This run uses the IHP SG13G2 PDK with a modified .lib file. The gates' delay, capacitance and power values were changed, so the results differ from those of the original IHP SG13G2. The other PDK files (.lef, .gds, wire RC) are unchanged.

## config.mk

```make
export PLATFORM = ihp-sg13g2
export DESIGN_NAME = add_serial
export DESIGN_NICKNAME = d
export VERILOG_FILES = /design/src/rtl/add_pkg.sv /design/src/rtl/add_chunk.sv /design/src/rtl/add_serial.sv
export SDC_FILE = /design/constraint.sdc
export NUM_CORES = 1
export LEC_CHECK = 0
export ABC_AREA = 1
export BUFFER_PORTS_ARGS = -buffer_cell sg13g2_buf_4
export CORE_ASPECT_RATIO = 1.25
export CORE_MARGIN = 20
export CORE_UTILIZATION = 29
export CTS_CLUSTER_DIAMETER = 50
export CTS_CLUSTER_SIZE = 4
export DETAILED_ROUTE_END_ITERATION = 16
export LIB_FILES = /design/modified/sg13g2_stdcell_typ_1p20V_25C.lib
export SYNTH_ARGS = -nofsm -noshare
export SYNTH_HDL_FRONTEND = slang
export SYNTH_SLANG_ARGS = --single-unit
export TNS_END_PERCENT = 20
```

## constraint.sdc

```tcl
create_clock -name i_clk -period 1.14 [get_ports i_clk]
set_clock_uncertainty 0.05 [all_clocks]
set_input_delay 0.171 -clock i_clk [delete_from_list [all_inputs] [get_ports i_clk]]
set_output_delay 0.171 -clock i_clk [all_outputs]
set_load 0.02 [all_outputs]
```

## src/rtl/add_pkg.sv

```systemverilog
// Shared types for the serial adder.
// Holds the FSM state encoding used by add_serial.
package add_pkg;

  typedef enum logic [1:0] {
    IDLE,
    RUN,
    DONE
  } state_t;

endpackage

```

## src/rtl/add_chunk.sv

```systemverilog
// Combinational K-bit adder slice with carry in/out.
// Ports: i_a, i_b (K) + i_cin -> o_sum (K), o_cout.
module add_chunk #(
  parameter int K = 2
) (
  input  logic [K-1:0] i_a,
  input  logic [K-1:0] i_b,
  input  logic         i_cin,
  output logic [K-1:0] o_sum,
  output logic         o_cout
);

  logic [K:0] w_full;

  assign w_full = {1'b0, i_a}
                + {1'b0, i_b}
                + {{K{1'b0}}, i_cin};
  assign o_sum  = w_full[K-1:0];
  assign o_cout = w_full[K];

endmodule

```

## src/rtl/add_serial.sv

```systemverilog
// Multi-cycle adder: adds two N-bit operands K bits per clock, LSB chunk first.
// Ports: i_clk, i_rst_n (sync, active-low), i_valid/o_ready + i_a, i_b, i_cin in;
//        o_valid/i_ready + o_out, o_carry (unsigned), o_ovf (signed) out.
module add_serial
  import add_pkg::*;
#(
  parameter int N = 8,
  parameter int K = 2
) (
  input  logic         i_clk,
  input  logic         i_rst_n,
  input  logic         i_valid,
  output logic         o_ready,
  input  logic [N-1:0] i_a,
  input  logic [N-1:0] i_b,
  input  logic         i_cin,
  output logic         o_valid,
  input  logic         i_ready,
  output logic [N-1:0] o_out,
  output logic         o_carry,
  output logic         o_ovf
);

  localparam int NC = N / K;
  localparam int CW = (NC > 1) ? $clog2(NC) : 1;

  generate
    if (K < 1 || (N % K) != 0) begin : g_bad_k
      $error("add_serial: N must be a multiple of K");
    end
  endgenerate

  state_t r_state;
  state_t w_next;

  logic [N-1:0]  r_a;
  logic [N-1:0]  r_b;
  logic [N-1:0]  r_sum;
  logic          r_c;
  logic          r_amsb;
  logic          r_bmsb;
  logic [CW-1:0] r_cnt;
  logic [N-1:0]  r_out;
  logic          r_carry;
  logic          r_ovf;

  logic [K-1:0]  w_csum;
  logic          w_cout;
  logic [N-1:0]  w_sum_nx;
  logic          w_last;

  add_chunk #(.K(K)) u_chunk (
    .i_a    (r_a[K-1:0]),
    .i_b    (r_b[K-1:0]),
    .i_cin  (r_c),
    .o_sum  (w_csum),
    .o_cout (w_cout)
  );

  // New chunk enters at the MSB end; after NC chunks the
  // first one has travelled down to bit 0.
  generate
    if (K == N) begin : g_one
      assign w_sum_nx = w_csum;
    end else begin : g_shift
      assign w_sum_nx = {w_csum, r_sum[N-1:K]};
    end
  endgenerate

  assign w_last  = (r_cnt == CW'(NC - 1));
  assign o_ready = (r_state == IDLE);
  assign o_valid = (r_state == DONE);
  assign o_out   = r_out;
  assign o_carry = r_carry;
  assign o_ovf   = r_ovf;

  always_ff @(posedge i_clk) begin
    if (!i_rst_n) begin
      r_state <= IDLE;
    end else begin
      r_state <= w_next;
    end
  end

  always_comb begin
    w_next = r_state;
    unique case (r_state)
      IDLE: if (i_valid) w_next = RUN;
      RUN:  if (w_last)  w_next = DONE;
      DONE: if (i_ready) w_next = IDLE;
      default: w_next = IDLE;
    endcase
  end

  always_ff @(posedge i_clk) begin
    if (!i_rst_n) begin
      r_a     <= '0;
      r_b     <= '0;
      r_sum   <= '0;
      r_c     <= 1'b0;
      r_amsb  <= 1'b0;
      r_bmsb  <= 1'b0;
      r_cnt   <= '0;
      r_out   <= '0;
      r_carry <= 1'b0;
      r_ovf   <= 1'b0;
    end else begin
      if (r_state == IDLE && i_valid) begin
        r_a    <= i_a;
        r_b    <= i_b;
        r_c    <= i_cin;
        r_amsb <= i_a[N-1];
        r_bmsb <= i_b[N-1];
        r_cnt  <= '0;
      end else if (r_state == RUN) begin
        r_a   <= r_a >> K;
        r_b   <= r_b >> K;
        r_sum <= w_sum_nx;
        r_c   <= w_cout;
        r_cnt <= r_cnt + CW'(1);
        if (w_last) begin
          r_out   <= w_sum_nx;
          r_carry <= w_cout;
          r_ovf   <= (r_amsb == r_bmsb) &&
                     (w_sum_nx[N-1] != r_amsb);
        end
      end
    end
  end

endmodule

```

## ihp-sg13g2_excerpts/config.mk

```make
# Some lines of ihp-sg13g2/config.mk
# The design's config.mk overrides what is set with ?=.
export DONT_USE_CELLS += \
sg13g2_lgcp_1 \
sg13g2_sighold \
sg13g2_slgcp_1 \
sg13g2_dfrbp_2
export MIN_ROUTING_LAYER    ?= Metal2
export MAX_ROUTING_LAYER    ?= Metal5
```

## ihp-sg13g2_excerpts/tech.lef

```lef
# Some lines of ihp-sg13g2/lef/sg13g2_tech.lef
LAYER Metal1
  TYPE ROUTING ;
  DIRECTION HORIZONTAL ;
  PITCH 0.42 ;
  WIDTH 0.16 ;
END Metal1
LAYER Metal2
  TYPE ROUTING ;
  DIRECTION VERTICAL ;
  PITCH 0.48 ;
  WIDTH 0.20 ;
END Metal2
LAYER Metal3
  TYPE ROUTING ;
  DIRECTION HORIZONTAL ;
  PITCH 0.42 ;
  WIDTH 0.20 ;
END Metal3
LAYER Metal4
  TYPE ROUTING ;
  DIRECTION VERTICAL ;
  PITCH 0.48 ;
  WIDTH 0.20 ;
END Metal4
LAYER Metal5
  TYPE ROUTING ;
  DIRECTION HORIZONTAL ;
  PITCH 0.42 ;
  WIDTH 0.20 ;
END Metal5
# Some lines of ihp-sg13g2/lef/sg13g2_stdcell.lef
SITE CoreSite
  CLASS CORE ;
  SIZE 0.48 BY 3.78 ;
END CoreSite
```

## ihp-sg13g2_excerpts/setRC.tcl

```tcl
# Some lines of ihp-sg13g2/setRC.tcl
# Resistance in kohm and capacitance in pF, per um of wire. Final timing uses extracted values instead.
set_layer_rc -layer Metal2 -resistance 2.53519E-03 -capacitance 1.69121E-04
set_layer_rc -layer Metal3 -resistance 1.54329E-03 -capacitance 1.82832E-04
set_layer_rc -layer Metal4 -resistance 6.31424E-04 -capacitance 1.66454E-04
set_layer_rc -layer Metal5 -resistance 6.84051E-04 -capacitance 8.57431E-05
set_wire_rc -signal -resistance 2.07259E-03 -capacitance 1.73072E-04
set_wire_rc -clock -resistance 2.48603E-03 -capacitance 1.44812E-04
```

## ihp-sg13g2_excerpts/modified/cells.lib

```liberty
/* modified .lib (not the original values) */
/* An excerpt, not the whole library; the values are the modified ones that the flow read. Cells:
   for some kinds of gate, the type with the most instances after synthesis of the first run. It
   also covers part of the worst setup path after synthesis of the first run. Delay tables are given
   for some arcs of that path, cut to the rows and columns near its slews and loads. The other
   tables are samples, cut to their first index points. Everything else is left out. */
/* /design/modified/sg13g2_stdcell_typ_1p20V_25C.lib (modified) */
library (sg13g2_stdcell_typ_1p20V_25C) {
  delay_model : table_lookup;
  capacitive_load_unit (1,pf);
  leakage_power_unit : "1pW";
  time_unit : "1ns";
  voltage_unit : "1V";
  nom_voltage : 1.2;
  power_lut_template (POWER_7x7ds1) {
    variable_1 : input_transition_time;
    variable_2 : total_output_net_capacitance;
  }
  lu_table_template (TIMING_DELAY_7x7ds1) {
    variable_1 : input_net_transition;
    variable_2 : total_output_net_capacitance;
  }
  power_lut_template (passive_POWER_7x1ds1) {
    variable_1 : input_transition_time;
  }
  cell (sg13g2_a21oi_1) {
    area : 9.072;
    cell_leakage_power : 78.9891;
    pin (Y) {
      direction : "output";
      function : "!((A1*A2)+B1)";
      timing () {
        related_pin : "A1";
        timing_sense : negative_unate;
        timing_type : combinational;
        cell_rise (TIMING_DELAY_7x7ds1) {
          index_1 ("0.0186, 0.0966");
          index_2 ("0.001, 0.0234, 0.039");
          values ( \
            "0.0455029, 0.173342, 0.260674", \
            "0.0704684, 0.204827, 0.29257" \
          );
        }
      }
    }
    pin (A1) {
      direction : "input";
      capacitance : 0.00265225;
    }
    pin (A2) {
      direction : "input";
      capacitance : 0.00268355;
    }
    pin (B1) {
      direction : "input";
      capacitance : 0.0025329;
    }
  }
  cell (sg13g2_buf_1) {
    area : 7.2576;
    cell_leakage_power : 59.5712;
    pin (X) {
      direction : "output";
      function : "A";
    }
    pin (A) {
      direction : "input";
      capacitance : 0.00255763;
    }
  }
  cell (sg13g2_buf_2) {
    area : 9.072;
    pin (X) {
      direction : "output";
      function : "A";
      timing () {
        related_pin : "A";
        timing_sense : positive_unate;
        timing_type : combinational;
        cell_fall (TIMING_DELAY_7x7ds1) {
          index_1 ("0.0966, 0.174, 0.3294");
          index_2 ("0.001, 0.0468, 0.078");
          values ( \
            "0.111928, 0.184171, 0.224678", \
            "0.139359, 0.213793, 0.254475", \
            "0.178059, 0.257965, 0.29858" \
          );
        }
      }
    }
    pin (A) {
      direction : "input";
      capacitance : 0.00295976;
    }
  }
  cell (sg13g2_dfrbpq_1) {
    area : 48.9888;
    cell_leakage_power : 342.046;
    pin (Q) {
      direction : "output";
      function : "IQ";
      timing () {
        related_pin : "CLK";
        timing_sense : non_unate;
        timing_type : rising_edge;
        cell_fall (TIMING_DELAY_7x7ds1) {
          index_1 ("0.0186, 0.0966, 0.174");
          index_2 ("0.001, 0.0234, 0.039");
          values ( \
            "0.205199, 0.278127, 0.324162", \
            "0.255219, 0.328314, 0.374532", \
            "0.288845, 0.361902, 0.408069" \
          );
        }
      }
    }
    pin (CLK) {
      direction : "input";
      capacitance : 0.00249271;
      internal_power () {
        rise_power (passive_POWER_7x1ds1) {
          index_1 ("0.0186, 0.0966");
          values ( \
            "0.0190005, 0.0183361" \
          );
        }
      }
    }
    pin (D) {
      direction : "input";
      capacitance : 0.00127766;
    }
    pin (RESET_B) {
      direction : "input";
      capacitance : 0.00457799;
    }
    ff (IQ,IQN) {
      clear : "RESET_B'";
      clocked_on : "CLK";
      next_state : "D";
    }
  }
  cell (sg13g2_inv_1) {
    area : 5.4432;
    cell_leakage_power : 65.5233;
    pin (Y) {
      direction : "output";
      function : "!(A)";
      timing () {
        related_pin : "A";
        timing_sense : negative_unate;
        timing_type : combinational;
        cell_rise (TIMING_DELAY_7x7ds1) {
          index_1 ("0.0186, 0.0966, 0.174");
          index_2 ("0.001, 0.0234");
          values ( \
            "0.0222099, 0.0916887", \
            "0.0430201, 0.137569", \
            "0.053416, 0.173912" \
          );
        }
      }
      internal_power () {
        related_pin : "A";
        rise_power (POWER_7x7ds1) {
          index_1 ("0.0186, 0.0966");
          index_2 ("0.001, 0.0234, 0.039");
          values ( \
            "0.0027938, 0.00359266, 0.00358167", \
            "0.00279297, 0.00314796, 0.00328902" \
          );
        }
      }
    }
    pin (A) {
      direction : "input";
      capacitance : 0.00232263;
    }
  }
  cell (sg13g2_nand2_1) {
    area : 7.2576;
    cell_leakage_power : 64.184;
    pin (Y) {
      direction : "output";
      function : "!(A*B)";
      timing () {
        related_pin : "A";
        timing_sense : negative_unate;
        timing_type : combinational;
        cell_fall (TIMING_DELAY_7x7ds1) {
          index_1 ("0.0966, 0.174, 0.3294, 0.6408");
          index_2 ("0.001, 0.0234, 0.039");
          values ( \
            "0.0582243, 0.182159, 0.253195", \
            "0.07235, 0.221318, 0.297209", \
            "0.0916674, 0.282871, 0.371901", \
            "0.119062, 0.373698, 0.487295" \
          );
        }
      }
    }
    pin (A) {
      direction : "input";
      capacitance : 0.00291479;
    }
    pin (B) {
      direction : "input";
      capacitance : 0.0030079;
    }
  }
  cell (sg13g2_nor2_1) {
    area : 7.2576;
    cell_leakage_power : 57.2172;
    pin (Y) {
      direction : "output";
      function : "!(A+B)";
      timing () {
        related_pin : "A";
        timing_sense : negative_unate;
        timing_type : combinational;
        cell_rise (TIMING_DELAY_7x7ds1) {
          index_1 ("0.0186, 0.0966");
          index_2 ("0.001, 0.0234");
          values ( \
            "0.0574686, 0.236896", \
            "0.0898865, 0.279535" \
          );
        }
      }
    }
    pin (A) {
      direction : "input";
      capacitance : 0.00270621;
    }
    pin (B) {
      direction : "input";
      capacitance : 0.00259796;
    }
  }
  cell (sg13g2_o21ai_1) {
    area : 9.072;
    cell_leakage_power : 86.1152;
    pin (Y) {
      direction : "output";
      function : "!((A1+A2)*B1)";
      timing () {
        related_pin : "A2";
        timing_sense : negative_unate;
        timing_type : combinational;
        cell_fall (TIMING_DELAY_7x7ds1) {
          index_1 ("0.0186, 0.0966, 0.174");
          index_2 ("0.001, 0.0234");
          values ( \
            "0.0302782, 0.102928", \
            "0.0481755, 0.129931", \
            "0.0579589, 0.152192" \
          );
        }
      }
      internal_power () {
        related_pin : "B1";
        rise_power (POWER_7x7ds1) {
          index_1 ("0.0186, 0.0966, 0.174");
          index_2 ("0.001, 0.0234");
          values ( \
            "0.00248564, 0.00323941", \
            "0.00226054, 0.00289299", \
            "0.00247817, 0.00268068" \
          );
        }
      }
    }
    pin (A1) {
      direction : "input";
      capacitance : 0.00394471;
    }
    pin (A2) {
      direction : "input";
      capacitance : 0.0039085;
    }
    pin (B1) {
      direction : "input";
      capacitance : 0.00375527;
    }
  }
  cell (sg13g2_tiehi) {
    area : 7.2576;
    cell_leakage_power : 53.4208;
    pin (L_HI) {
      direction : "output";
      function : "1";
    }
  }
  cell (sg13g2_xnor2_1) {
    area : 14.5152;
    cell_leakage_power : 194.767;
    pin (Y) {
      direction : "output";
      function : "!(A^B)";
      timing () {
        related_pin : "A";
        timing_sense : non_unate;
        timing_type : combinational;
        cell_rise (TIMING_DELAY_7x7ds1) {
          index_1 ("0.0186, 0.0966");
          index_2 ("0.001, 0.0234");
          values ( \
            "0.0451488, 0.154724", \
            "0.0680084, 0.181424" \
          );
        }
      }
    }
    pin (A) {
      direction : "input";
      capacitance : 0.0053407;
    }
    pin (B) {
      direction : "input";
      capacitance : 0.00483389;
    }
  }
}
```

# results with the modified .lib
# After elaboration in Yosys (flattened, before gate mapping)
# Cells that the tools add are included.
# W data, S select, Z words.
[classes]
addsub = 3
n_mul = 0
div_mod_pow = 0
magnitude_cmp = 0
n_eq_ne = 8
n_shift = 0
mux = 10
bitwise = 2
reduce_logical = 8
[op_table]
columns = ["cell", "n"]
rows = [
  ["$mux W8", 4],
  ["$mux W2", 3],
  ["$pmux W2 S3", 1],
  ["$reduce_and A3 Y1", 2],
  ["$eq A2 B2 Y1 const B", 2],
  ["$ne A2 B2 Y1 const B", 2],
  ["$add A2 B2 Y3", 1],
  ["$add A3 B1 Y3", 1],
  ["$add A2 B1 Y2 const B", 1],
  ["$eq A2 B1 Y1 const B", 1],
  ["$logic_and A1 B1 Y1", 2],
  ["$logic_not A2 Y1", 1],
  ["$mux W1", 2],
  ["$ne A2 B1 Y1 const B", 1],
  ["$not A1 Y1", 2],
  ["$reduce_and A2 Y1", 1],
  ["$reduce_bool A2 Y1", 1],
  ["$reduce_or A2 Y1", 1],
  ["$eq A1 B1 Y1", 1],
  ["$ne A1 B1 Y1", 1],
]
[word_totals]
regBits = 41
latch_bits = 0
ram_bits = 0
romBits = 0
inputBits = 21
output_inout_bits = 12
wordCells = 42
n_memories = 0

# Depth between registers and ports, before layout
# Gate-level depths: netlist of the first run.
[logic_depth]
word_depth = 4
ltp_mapped = 8
depth_no_buf = 7

# By module
# Synthesis of the first run repeated with hierarchy kept, for this count alone.
[hier_totals]
hier_cells = 239
area_unflattened_um2 = 3507.2
[modules_own_cells]
columns = ["module", "n_inst", "cells_per_inst", "area_per_inst_um2", "seq_area_each_um2"]
rows = [
  ["add_serial", 1, 227, 3383.9, 1910.6],
  ["add_chunk", 1, 12, 123.4, 0.0],
]

# Least setup slack after synthesis of the first run
# Ideal clock, no wire load.
[synth_timing]
path_type = "reg-to-reg"
from = "register r_state[0]"
to = "register r_a[0]"
setup_time_ps = 154
arrival_ps = 975
t_required_ps = 936
slack_ps = -39
path_stages_with_launch = 7
n_path_buf = 1
synth_period_minus_slack_ps = 1179
cell_sequence = "dfrbpq_1 nor2_1 nand2_1 buf_2 o21ai_1 o21ai_1 inv_1"
[synth_via]
elab_chain_cells = 3
elab_cells_between_ends = 5
classes_between = "eq/ne: 1; mux: 1; reduce/logical: 3"
[synth_lines]
columns = ["item", "line_no", "text"]
rows = [
  ["from (decl)", "add_serial.sv:33", "state_t r_state;"],
  ["from (signal assigned)", "add_serial.sv:81", "r_state <= w_next;"],
  ["$logic_not A2 Y1 *", "--", ""],
  ["named net o_ready", "add_serial.sv:13", "output logic o_ready,"],
  ["$logic_and A1 B1 Y1 *", "add_serial.sv:108", "if (r_state == IDLE && i_valid) begin"],
  ["$mux W8 or $reduce_bool A2 Y1 (tied branches)", "--", ""],
  ["to (signal assigned)", "add_serial.sv:109", "r_a <= i_a;"],
  ["to (signal assigned)", "add_serial.sv:116", "r_a <= r_a >> K;"],
  ["to (decl)", "add_serial.sv:36", "logic [N-1:0] r_a;"],
]
# The timed path passes the listed nets; every way through them passes the cells marked *.
# A chain may end at the register's enable or synchronous reset.

# Worst setup path in the final report of the first run
[layout_timing]
from = "register r_state[0]"
to = "register r_ovf, in the netlist o_ovf"
[layout_via]
elab_chain_cells = 4
elab_cells_between_ends = 5
classes_between = "eq/ne: 1; bitwise: 1; reduce/logical: 3"
[layout_lines]
columns = ["item", "line_no", "text"]
rows = [
  ["$logic_not A2 Y1", "add_serial.sv:108", ""],
  ["$logic_and A1 B1 Y1", "add_serial.sv:108", ""],
  ["$not A1 Y1 (no source line)", "--", ""],
  ["$reduce_and A3 Y1 (no source line) *", "--", ""],
  ["to (signal assigned)", "add_serial.sv:124", "r_ovf <= (r_amsb == r_bmsb) &&"],
  ["to (decl)", "add_serial.sv:45", "logic r_ovf;"],
]
# Every way passes the cells marked *; elsewhere a longest branch is shown, timed or not.

# Use of the excerpt's cells after synthesis of the first run
[synth_cell_usage]
columns = ["cell_type", "n", "total_area_um2"]
rows = [
  ["inv_1", 52, 283.0],
  ["o21ai_1", 44, 399.2],
  ["dfrbpq_1", 39, 1910.6],
  ["nand2_1", 37, 268.5],
  ["a21oi_1", 24, 217.7],
  ["nor2_1", 8, 58.1],
  ["buf_1", 6, 43.5],
  ["xnor2_1", 4, 58.1],
  ["buf_2", 4, 36.3],
  ["tiehi", 1, 7.3],
  ["types not in the excerpt (6)", 10, 96.1],
  ["total", 229, 3378.3],
]

# Worst setup path after synthesis of the first run, arc by arc
# Ideal clock, no wire load.
[synth_launch]
path_type = "reg-to-reg"
launch_clk_at_ns = 0.0000
[synth_path_arcs]
columns = ["cell_type", "pins", "edges", "input_slew_ns", "load_pF", "arc_delay_ns"]
rows = [
  ["dfrbpq_1", "CLK->Q", "rise->fall", 0.0000, 0.0116, 0.2277],
  ["nor2_1", "A->Y", "fall->rise", 0.0596, 0.0230, 0.2557],
  ["nand2_1", "A->Y", "rise->fall", 0.2805, 0.0103, 0.1594],
  ["buf_2", "A->X", "fall->fall", 0.1244, 0.0358, 0.1774],
  ["o21ai_1", "A2->Y", "fall->rise", 0.0783, 0.0041, 0.0798],
  ["o21ai_1", "A2->Y", "rise->fall", 0.0656, 0.0023, 0.0455],
  ["inv_1", "A->Y", "fall->rise", 0.0426, 0.0013, 0.0295],
]
[synth_capture]
arrival_ns = 0.9751
t_required_ns = 0.9361
slack_ns = -0.0390

# results with the modified .lib
==> results.yml, run 1 <==
power_and_ir_drop:
  power_density_nw_per_um2: 943
  max-vdd-ir-drop_uv: 7820
  power.total_mw: 4.22
  power.static_leakage_nw: 387
setup_path:
  worst-endpoint-arrival_ns: 1.17
  worst-path-max-fanout: 6
  worst_ep_required_time_ns: 1.19
  critPathMaxStageDelay_ns: 0.26
  reg2reg_depth: 8
  crit_slowest_cell: "dfrbpq_2"
  crit_path_cell_trace: "inv_1 > nor2_2 > inv_1 > nor2_2 > buf_4 > buf_2 > o21ai_1 > a21oi_1"
  critPathKind: "reg2reg"
  worst_setup_path_end_kind: "register"
  startpoint_type: "register"
die:
  num_rows: 31
  io_pins: 33
  floorplan.core_area_um2: 11200
  die-area_um2: 21900
  die_x_um: 137
  chipHeight_um: 161
  floorplan.tapcells: 0
  initial_utilization_pct: 30.0
timing:
  max_fanout_violation_count: 0
  rsz0062_at_grt: "yes"
  worst-slew-pin-transition_ns: 0.217
  slew_headroom_pct: 91.3
  finalMaxSlewViolations: 0
  setup_viol_count_final: 0
  timing.setup.tns_ns: 0
  finalHoldViolations: 0
  post-route-period-util_pct: 97.8
  timing.final.crit_period_ns: 1.11
  maxClockFrequency_mhz: 897
global_routing:
  largest_net_degree_at_the_start_of_global_routing: 9
  antenna_found_initial: 0
  grt_pass1_vias: 1597
  groute.usage.overall_pct: 4.14
  wire_length_of_the_first_global_routing_pass_um: 9780
  grt_remaining_overflow: 0
cts:
  cts-hold-fix-buffers: 0
  worst_skew_pair.late_latency_ns: 0.27
  cts_tree: "built"
  tritoncts.num_buffers: 9
  clock_tree.htree_level_count: 3
  clk_path_buf_depth: 2
  clock-root-buffer: "buf_4"
  worst_setup_hold_path_clk_slew_ns: 0.05
  clock_sinks: 39
  post-cts-setup-buffer-count: 0
placed_design:
  place_congestion: 0.491
  detailed_place_hpwl_um: 4920
  io_buffer_count: 32
yosys:
  yosysTopAreaCellShare_pct: 56.6
  netlist_top_cells_area: "dfrbpq_1 (57%), o21ai_1 (12%), inv_1 (8.4%)"
  number_of_synthesized_register_bits: 39
  sequential_element_share_of_the_synthesized_area_pct: 56.6
  syn_avg_cell_area_um2: 14.8
  yosys.area.top_type: "dfrbpq_1"
  post_synth_inst_count: 229
  syn_area_um2: 3380
  yosysWarningCount: 1
  synth_cell_types: 16
worst_hold_path:
  hp-class: "in2reg"
  min_delay_path_depth: 3
route:
  drt-total-wl_um: 6110
  detailroute.wirelength.metal4_um: 72
  drt_drc_violations_left: 0
  firstDrtPassIters: 4
  drt_iter0_markers: 32
  maxUsedRoutingLayer: "Metal4"
  vias: 1519
  routedLengthmetal2_um: 3510
  antenna_violating_nets_post_route: 0
  post_drt_via_cell_ratio: 4.66
  route.metal3.wl_um: 2530
  wire_per_inst_um: 18.7
final_layout:
  fillerInstances: 757
  layout.area.seq_um2: 1910
  net_count_reported_at_finish: 348
  multi_input_area_um2: 1100
  syn_to_final_growth_pct: 32.5
  share_of_final_layout_standard_cells_stronger_than_drive_strength_1_pct: 18.7
  antenna_cells_inserted: 0
run:
  cap_violations: 0
run_status:
  outcome: "complete, no violations"
final timing paths:
| check | slack, ns | endpoint | startpoint |
|---|---|---|---|
| min | 0.04 | r_a[6] | i_a[6] |
| min reg2reg | 0.31 | r_sum[2] | r_sum[2] |
| max reg2reg | 0.03 | o_ovf | r_state[0] |
| max | 0.03 | o_ovf | r_state[0] |
area by class of cell:
class | count | area share [%]
Sequential cell | 39 | 42.7
Tie cell | 39 | 6.32
Inverter | 53 | 6.56
Timing Repair Buffer | 59 | 16.7
Multi-Input combinational cell | 126 | 24.6
Clock buffer | 10 | 3.08
repair_timing:
action	CTS	global route
cloned	0	0
resized for setup	5	12
setup endpoints to repair	4	34
pin swaps	1	2
registers in the layout, summed over array words and instances, names as in the netlist:
name,count
o_carry,1
r_sum,6
r_b,8
r_bmsb,1
r_c,1
o_ovf,1
r_state,2
r_amsb,1
o_out,8
r_cnt,2
r_a,8
per-layer routing:
metal   global-route usage [%]  up-vias
Metal1                       -      900
Metal2                    10.5      609
Metal3                    6.44       10
Metal4                       0        0
Metal5                       0        -
critical path, delay by kind of cell, from the launching register on:
| kind | cells | cell delay (ns) |
|---|---|---|
| simple gates | 2 | 0.17 |
| compound gates | 2 | 0.11 |
| buf+inv | 4 | 0.36 |
| flops | 1 | 0.26 |
where the power goes:
part | total, mW | switching [mW] | internal, mW
Combinational | 0.271 | 0.136 | 0.135
Sequential | 3.34 | 0.0235 | 3.31
Clock | 0.616 | 0.294 | 0.322
stage by stage:
step | setup slack (ns) | instance area, µm² | std cells | hold WS (ns) | util, %
after global placement | 0.0467 | 4260 | 316 | 0.292 | 37.9
after detailed placement | 0.00801 | 4260 | 316 | 0.293 | 37.9
after floorplan | 0.0771 | 3660 | 267 | 0.243 | -
after CTS | 0.000375 | 4420 | 326 | 0.0282 | 39.3
final | 0.0252 | 4480 | 326 | 0.0419 | 39.8
after global routing | -0.0460 | 4480 | 326 | 0.00641 | 39.8
kinds of logic (layout without fill, tap and decap cells):
logic type / count (synthesis) / count (layout) / synth area share (%)
AO/OA/AOI/OAI: 70 / 70 / 18.9
XOR/XNOR: 4 / 4 / 1.72
buffers and inverters: 63 / 122 / 11.0
flip-flops: 39 / 39 / 56.6
other: 1 / 39 / 0.215
AND/OR/NAND/NOR: 52 / 52 / 11.7
layout by cell type (no fill, tap or decap), types with 3 or more instances in the layout:
master / netlist / final
dfrbpq_1: 39 / 37
nand2_1: 37 / 36
buf_4: 0 / 45
nor2_2: 2 / 4
buf_2: 4 / 5
buf_1: 6 / 16
tiehi: 1 / 39
a21oi_1: 24 / 24
nor2_1: 8 / 6
inv_1: 52 / 52
o21ai_1: 44 / 44
xnor2_1: 4 / 4
buf_8: 0 / 3
cells in the mapped netlist (all sizes together):
| library cell | n |
|---|---|
| dfrbpq | 39 |
| tiehi | 1 |
| nor2 | 10 |
| buf | 10 |
| a21oi | 24 |
| nor3 | 1 |
| nand2b | 2 |
| o21ai | 44 |
| a22oi | 2 |
| inv | 53 |
| xnor2 | 4 |
| nand3 | 2 |
| nand2 | 37 |
(Power assumes the default switching activity.)
==> inputs of run 2 (changes only) <==
Settings changed: SYNTH_HIERARCHICAL from default to 1.
# results with the modified .lib
==> run 2 against run 1 <==
Compared with the run above:
- register-to-register slack lost 0.02 ns
- final area grew 3.1%
- global-route usage shrank 0.17 points
- wire length shrank 0.64%
- die area grew 2.8%
- sequential share of layout area shrank 1.2 points
- sequential power is essentially flat
- first-iteration DRC count grew 47%
- final cell count grew 5.5%
- critical path type unchanged
- critical endpoint is now r_b[2]
- highest routed layer unchanged
==> results.yml, run 2 <==
setup_path:
  endpoint: "r_b[2]"
  startpoint_type: "register"
  timing.critical_path.mode_cell: "nand2_1"
  rr_startpoint: "r_state[1]"
  gate_family_responsible_for_the_most_delay_along_the_worst_path: "simple AND/OR/NAND/NOR gates"
  worstPathBufferInverterCount: 2
  worst_ep_required_time_ns: 1.20
  worstSetupPathDepth: 6
  worst-endpoint-arrival_ns: 1.20
  critPathMaxStageDelay_ns: 0.28
  worst_setup_path_end_kind: "register"
  r2r-end: "r_b[2]"
  worst-path-max-fanout: 8
  crit_slowest_cell: "dfrbpq_2"
  reg2reg_depth: 6
  crit_path_cell_trace: "inv_8 > nand3_1 > buf_4 > nand2_1 > nand2_1 > a21oi_1"
  worst_setup_path_startpoint: "r_state[1]"
  critPathKind: "reg2reg"
  regToRegSetupSlack_ns: 0.004
timing:
  setup_viol_count_final: 0
  finalMaxSlewViolations: 0
  slew_headroom_pct: 88.7
  post-route-period-util_pct: 99.6
  timing.final.crit_period_ns: 1.14
  worst-slew-pin-transition_ns: 0.283
  finalHoldViolations: 0
  rsz0062_at_grt: "yes"
  post-route-worst-setup-slack_ns: 0.00421
  maxClockFrequency_mhz: 880
  fin_hold_ws_ns: 0.0410
  max_fanout_violation_count: 0
placed_design:
  io_buffer_count: 32
  place_congestion: 0.513
  detailedPlace.worstSlack_ns: 0.00264
  detailed_place_hpwl_um: 4890
die:
  io_pins: 33
  chipHeight_um: 163
  num_rows: 31
  floorplan.tapcells: 0
  floorplan.core_area_um2: 11500
  die_x_um: 138
  die-area_um2: 22500
  initial_utilization_pct: 30.6
final_layout:
  antenna_cells_inserted: 0
  layout.cells.most_common_list: "inv_1 (51), nand2_1 (43), buf_4 (41), tiehi (39), o21ai_1 (37)"
  layout_commonest_cell: "inv_1"
  utilization_pct: 40.2
  net_count_reported_at_finish: 360
  syn_to_final_growth_pct: 31.6
  fillerInstances: 757
  share_of_final_layout_standard_cells_stronger_than_drive_strength_1_pct: 21.2
  layout.area.seq_um2: 1920
  multi_input_area_um2: 1230
power_and_ir_drop:
  power_frac_comb_pct: 6.6
  switching_component_of_the_power_uw: 471
  max-vdd-ir-drop_uv: 5360
  power.switching_fraction_pct: 11.0
  intPower_mw: 3.82
  share_clk_of_total_power_pct: 15.1
  power_density_nw_per_um2: 929
  power.total_mw: 4.29
  power.static_leakage_nw: 394
  seq_power_share_pct: 78.2
run:
  cap_violations: 0
cts:
  worst_skew_pair.late_latency_ns: 0.27
  clock_sinks: 39
  clock_tree.htree_level_count: 3
  cts_tree: "built"
  clock-root-buffer: "buf_4"
  worst_setup_hold_path_clk_slew_ns: 0.05
  cts-hold-fix-buffers: 0
  clk_path_buf_depth: 2
  tritoncts.num_buffers: 9
yosys:
  yosys.area.top_type: "dfrbpq_1"
  post_synth_most_frequent_cells: "inv_1 (48), nand2_1 (45), dfrbpq_1 (39)"
  sequential_element_share_of_the_synthesized_area_pct: 54.5
  synth_cell_types: 21
  post_synth_inst_count: 239
  yosysWarningCount: 4
  yosysTopAreaCellShare_pct: 54.5
  syn_avg_cell_area_um2: 14.7
  synthXorXnorAreaFrac_pct: 1.66
  dominantRegCellSynth: "dfrbpq_1"
  syn_area_um2: 3510
  synth-simple-area-share_pct: 15.6
  mux_cell_area_share_after_synthesis_pct: 0
  netlist_top_cells_area: "dfrbpq_1 (54%), o21ai_1 (9.6%), nand2_1 (9.3%)"
  library_cell_with_the_highest_instance_count_after_synthesis: "inv_1"
  number_of_synthesized_register_bits: 39
  synth_compound_gate_area_share_pct: 17.0
  main_combinational_cell_family_by_area_after_synthesis: "compound AO/OA/AOI/OAI gates"
global_routing:
  largest_net_degree_at_the_start_of_global_routing: 9
  grt_pass1_vias: 1705
  grt_remaining_overflow: 0
  antenna_found_initial: 0
  groute.usage.overall_pct: 3.97
  wire_length_of_the_first_global_routing_pass_um: 9860
route:
  post_drt_via_cell_ratio: 4.72
  drt-total-wl_um: 6070
  wire_per_inst_um: 17.7
  firstDrtPassIters: 4
  drt_iter0_markers: 47
  drt_drc_violations_left: 0
  antenna_violating_nets_post_route: 0
  vias: 1623
worst_hold_path:
  hp-class: "in2reg"
run_status:
  outcome: "complete, no violations"
==> run 2: area by class of cell <==
class                      count  share of cell area, %
inverter                      52                   6.80
tie                           39                   6.13
clock buffer                  10                   2.99
sequential                    39                   41.5
clock inverter                 6                  0.708
multi-input combinational    138                   26.7
timing repair buffer          60                   15.2
==> run 2: power groups by stage <==
stage          Combinational, mW  Sequential, mW  Clock (mW)
2_1_floorplan              0.179            3.38           0
3_3_place_gp               0.270            3.39           0
3_5_place_dp               0.273            3.39           0
4_1_cts                    0.276            3.35       0.683
5_1_grt                    0.318            3.35       0.744
6_report                   0.285            3.35       0.650
==> run 2: worst min-delay path by stage <==
stage	from	to	slack [ns]	cells past startpoint
final	i_b[7]	r_b[7]	0.04	3
after global routing	i_a[7]	r_amsb	0.02	3
after CTS	i_a[7]	r_amsb	0.03	3
after detailed placement	o_out[2]	o_out[2]	0.30	2
after global placement	o_out[4]	o_out[4]	0.30	2
after floorplan	i_a[6]	r_a[6]	0.24	2
==> run 2: per-stage QoR <==
step                      area (µm²)  std cells  setup TNS [ns]
after global placement          4340        322               0
after detailed placement        4340        322               0
after CTS                       4540        339        -0.00487
after floorplan                 3780        277               0
after global routing            4620        344          -0.536
final                           4620        344               0
==> run 2: cell families after synthesis <==
logic type      after synthesis
compound gates               65
flops                        39
xor+xnor                      4
other cells                   1
simple gates                 69
buf+inv                      61
==> run 2: worst min-delay path, cell delays in order <==
cell and delay (ns):
buf_4 0.06, nand3_1 0.05, o21ai_1 0.03
==> run 2: timing repair <==
item                       4_1_cts  5_1_grt
setup endpoints to repair        8       33
setup buffers                    1        5
hold endpoints to repair         0        0
resized for setup                5       13
pin swaps                        3        5
==> run 2: per-layer routing <==
| layer | global-route usage (%) | routed length [µm] |
|---|---|---|
| Metal5 | 0 | 0 |
| Metal4 | 0 | 32 |
| Metal3 | 6.47 | 2660 |
| Metal2 | 9.82 | 3380 |
==> inputs of run 3 (changes only) <==
Settings changed: CELL_PAD_IN_SITES_DETAIL_PLACEMENT from default to 0, CELL_PAD_IN_SITES_GLOBAL_PLACEMENT from default to 1, PLACE_DENSITY_LB_ADDON from default to 0.1.
# results with the modified .lib
==> run 3 against run 2 <==
Compared with the run above:
- register-to-register slack about the same
- via count down 0.18%
- clock power up 2%
- critical path depth down 3
- fmax up 0.57%
- flip-flop and latch count unchanged
- final cell count up 0.87%
- die area unchanged
- setup slack better by 0.0064 ns
- hold slack worse by 0.0039 ns
- final area up 1.6%
==> results.yml, run 3 (synthesis gave the netlist of run 2 again) <==
route:
  post_drt_via_cell_ratio: 4.67
  detailroute.wirelength.metal4_um: 0
  drt_drc_violations_left: 0
  drt-total-wl_um: 6400
  firstDrtPassIters: 4
  drt_iter0_markers: 51
  route.metal3.wl_um: 2820
  routedLengthmetal2_um: 3580
  wire_per_inst_um: 18.4
  antenna_violating_nets_post_route: 0
  vias: 1620
die:
  initial_utilization_pct: 30.6
  die-area_um2: 22500
  io_pins: 33
  floorplan.core_area_um2: 11500
  floorplan.tapcells: 0
  num_rows: 31
  chipHeight_um: 163
  die_x_um: 138
setup_path:
  worstPathBufferInverterCount: 2
  critPathKind: "reg2out"
  gate_family_responsible_for_the_most_delay_along_the_worst_path: "flip-flops"
  worstSetupPathDepth: 3
  worst-endpoint-arrival_ns: 0.91
  crit_slowest_cell: "dfrbpq_2"
  worst_setup_path_end_kind: "output pin"
  startpoint_type: "register"
  worst_ep_required_time_ns: 0.92
  crit_path_cell_trace: "buf_8 > nor2_2 > buf_8"
  timing.critical_path.mode_cell: "buf_8"
  critPathMaxStageDelay_ns: 0.29
  reg2reg_depth: 8
  regToRegSetupSlack_ns: 0.01
  worst-path-max-fanout: 5
placed_design:
  detailed_place_hpwl_um: 5080
  io_buffer_count: 32
  placed_cell_area_um2: 4400
  detailedPlace.worstSlack_ns: -0.0676
  place_congestion: 0.501
timing:
  setup_viol_count_final: 0
  finalHoldViolations: 0
  timing.final.crit_period_ns: 1.13
  post-route-worst-setup-slack_ns: 0.0106
  rsz0062_at_grt: "yes"
  max_fanout_violation_count: 0
  fin_hold_ws_ns: 0.0371
  finalMaxSlewViolations: 0
  slew_headroom_pct: 92.4
  maxClockFrequency_mhz: 885
  post-route-period-util_pct: 99.1
  worst-slew-pin-transition_ns: 0.192
global_routing:
  grt_remaining_overflow: 0
  largest_net_degree_at_the_start_of_global_routing: 9
  wire_length_of_the_first_global_routing_pass_um: 10300
  grt_pass1_vias: 1737
  groute.usage.overall_pct: 4.19
  antenna_found_initial: 0
worst_hold_path:
  hp-class: "in2reg"
  min_delay_path_depth: 3
cts:
  clock_tree.htree_level_count: 3
  clock-root-buffer: "buf_4"
  worst_setup_hold_path_clk_slew_ns: 0.05
  cts_tree: "built"
  worst_skew_pair.late_latency_ns: 0.27
  clk_path_buf_depth: 2
  clock_sinks: 39
  tritoncts.num_buffers: 9
final_layout:
  syn_to_final_growth_pct: 33.7
  final_design_area_no_fill_um2: 4690
  share_of_final_layout_standard_cells_stronger_than_drive_strength_1_pct: 20.7
  layout.cells.most_common_list: "inv_1 (53), nand2_1 (43), buf_4 (40), tiehi (39), o21ai_1 (37)"
  antenna_cells_inserted: 0
  net_count_reported_at_finish: 363
  layout_commonest_cell: "inv_1"
power_and_ir_drop:
  power_density_nw_per_um2: 921
  max-vdd-ir-drop_uv: 8120
  power.static_leakage_nw: 386
run_status:
  outcome: "complete, no violations"
run:
  cap_violations: 0
[run 3: through the flow]
step	TNS, ns	total power, mW	util (%)	std cells
6_report	0	4.32	40.9	347
5_1_grt	-0.497	4.45	40.9	347
4_1_cts	-0.0269	4.35	40.3	345
3_5_place_dp	-0.424	3.68	38.3	324
3_3_place_gp	-0.147	3.68	38.3	324
2_1_floorplan	0	3.56	-	277
[run 3: worst reg2reg max path, stage delays in order (launching register included)]
cell	delay [ns]
dfrbpq_2	0.29
inv_1	0.05
nand3_1	0.10
buf_2	0.14
buf_1	0.08
buf_2	0.09
nand2_1	0.05
nand2_1	0.06
a21oi_1	0.06
[run 3: final cells by class]
type	instances	area [µm²]
Fill cell	781	6780
Sequential cell	39	1920
Multi-Input combinational cell	138	1210
Timing Repair Buffer	63	797
Inverter	52	310
Tie cell	39	283
Clock buffer	10	138
Clock inverter	6	32.7
[run 3: what timing repair did]
action	4_1_cts	5_1_grt
hold buffers	0	0
setup endpoints to repair	21	27
resized for setup	7	10
setup buffers	5	2
pin swaps	2	5
[run 3: path summary, 6_finish.rpt]
kind	start	endpoint
worst max-delay path	r_state[0]	o_valid
worst min register to register	r_sum[3]	r_sum[3]
worst max register to register	r_state[0]	r_b[5]
worst min-delay path	i_a[6]	r_a[6]
[run 3: per-layer routing]
metal / track usage (%) / up-vias / part of all wire [%]
Metal5: 0 / - / 0
Metal4: 0 / 0 / 0
Metal3: 6.91 / 0 / 44
Metal2: 10.3 / 663 / 56
Metal1: - / 957 / -
[run 3: power breakdown]
part / internal [mW] / switching [mW]
Clock: 0.351 / 0.310
Sequential: 3.32 / 0.0289
Combinational: 0.157 / 0.147
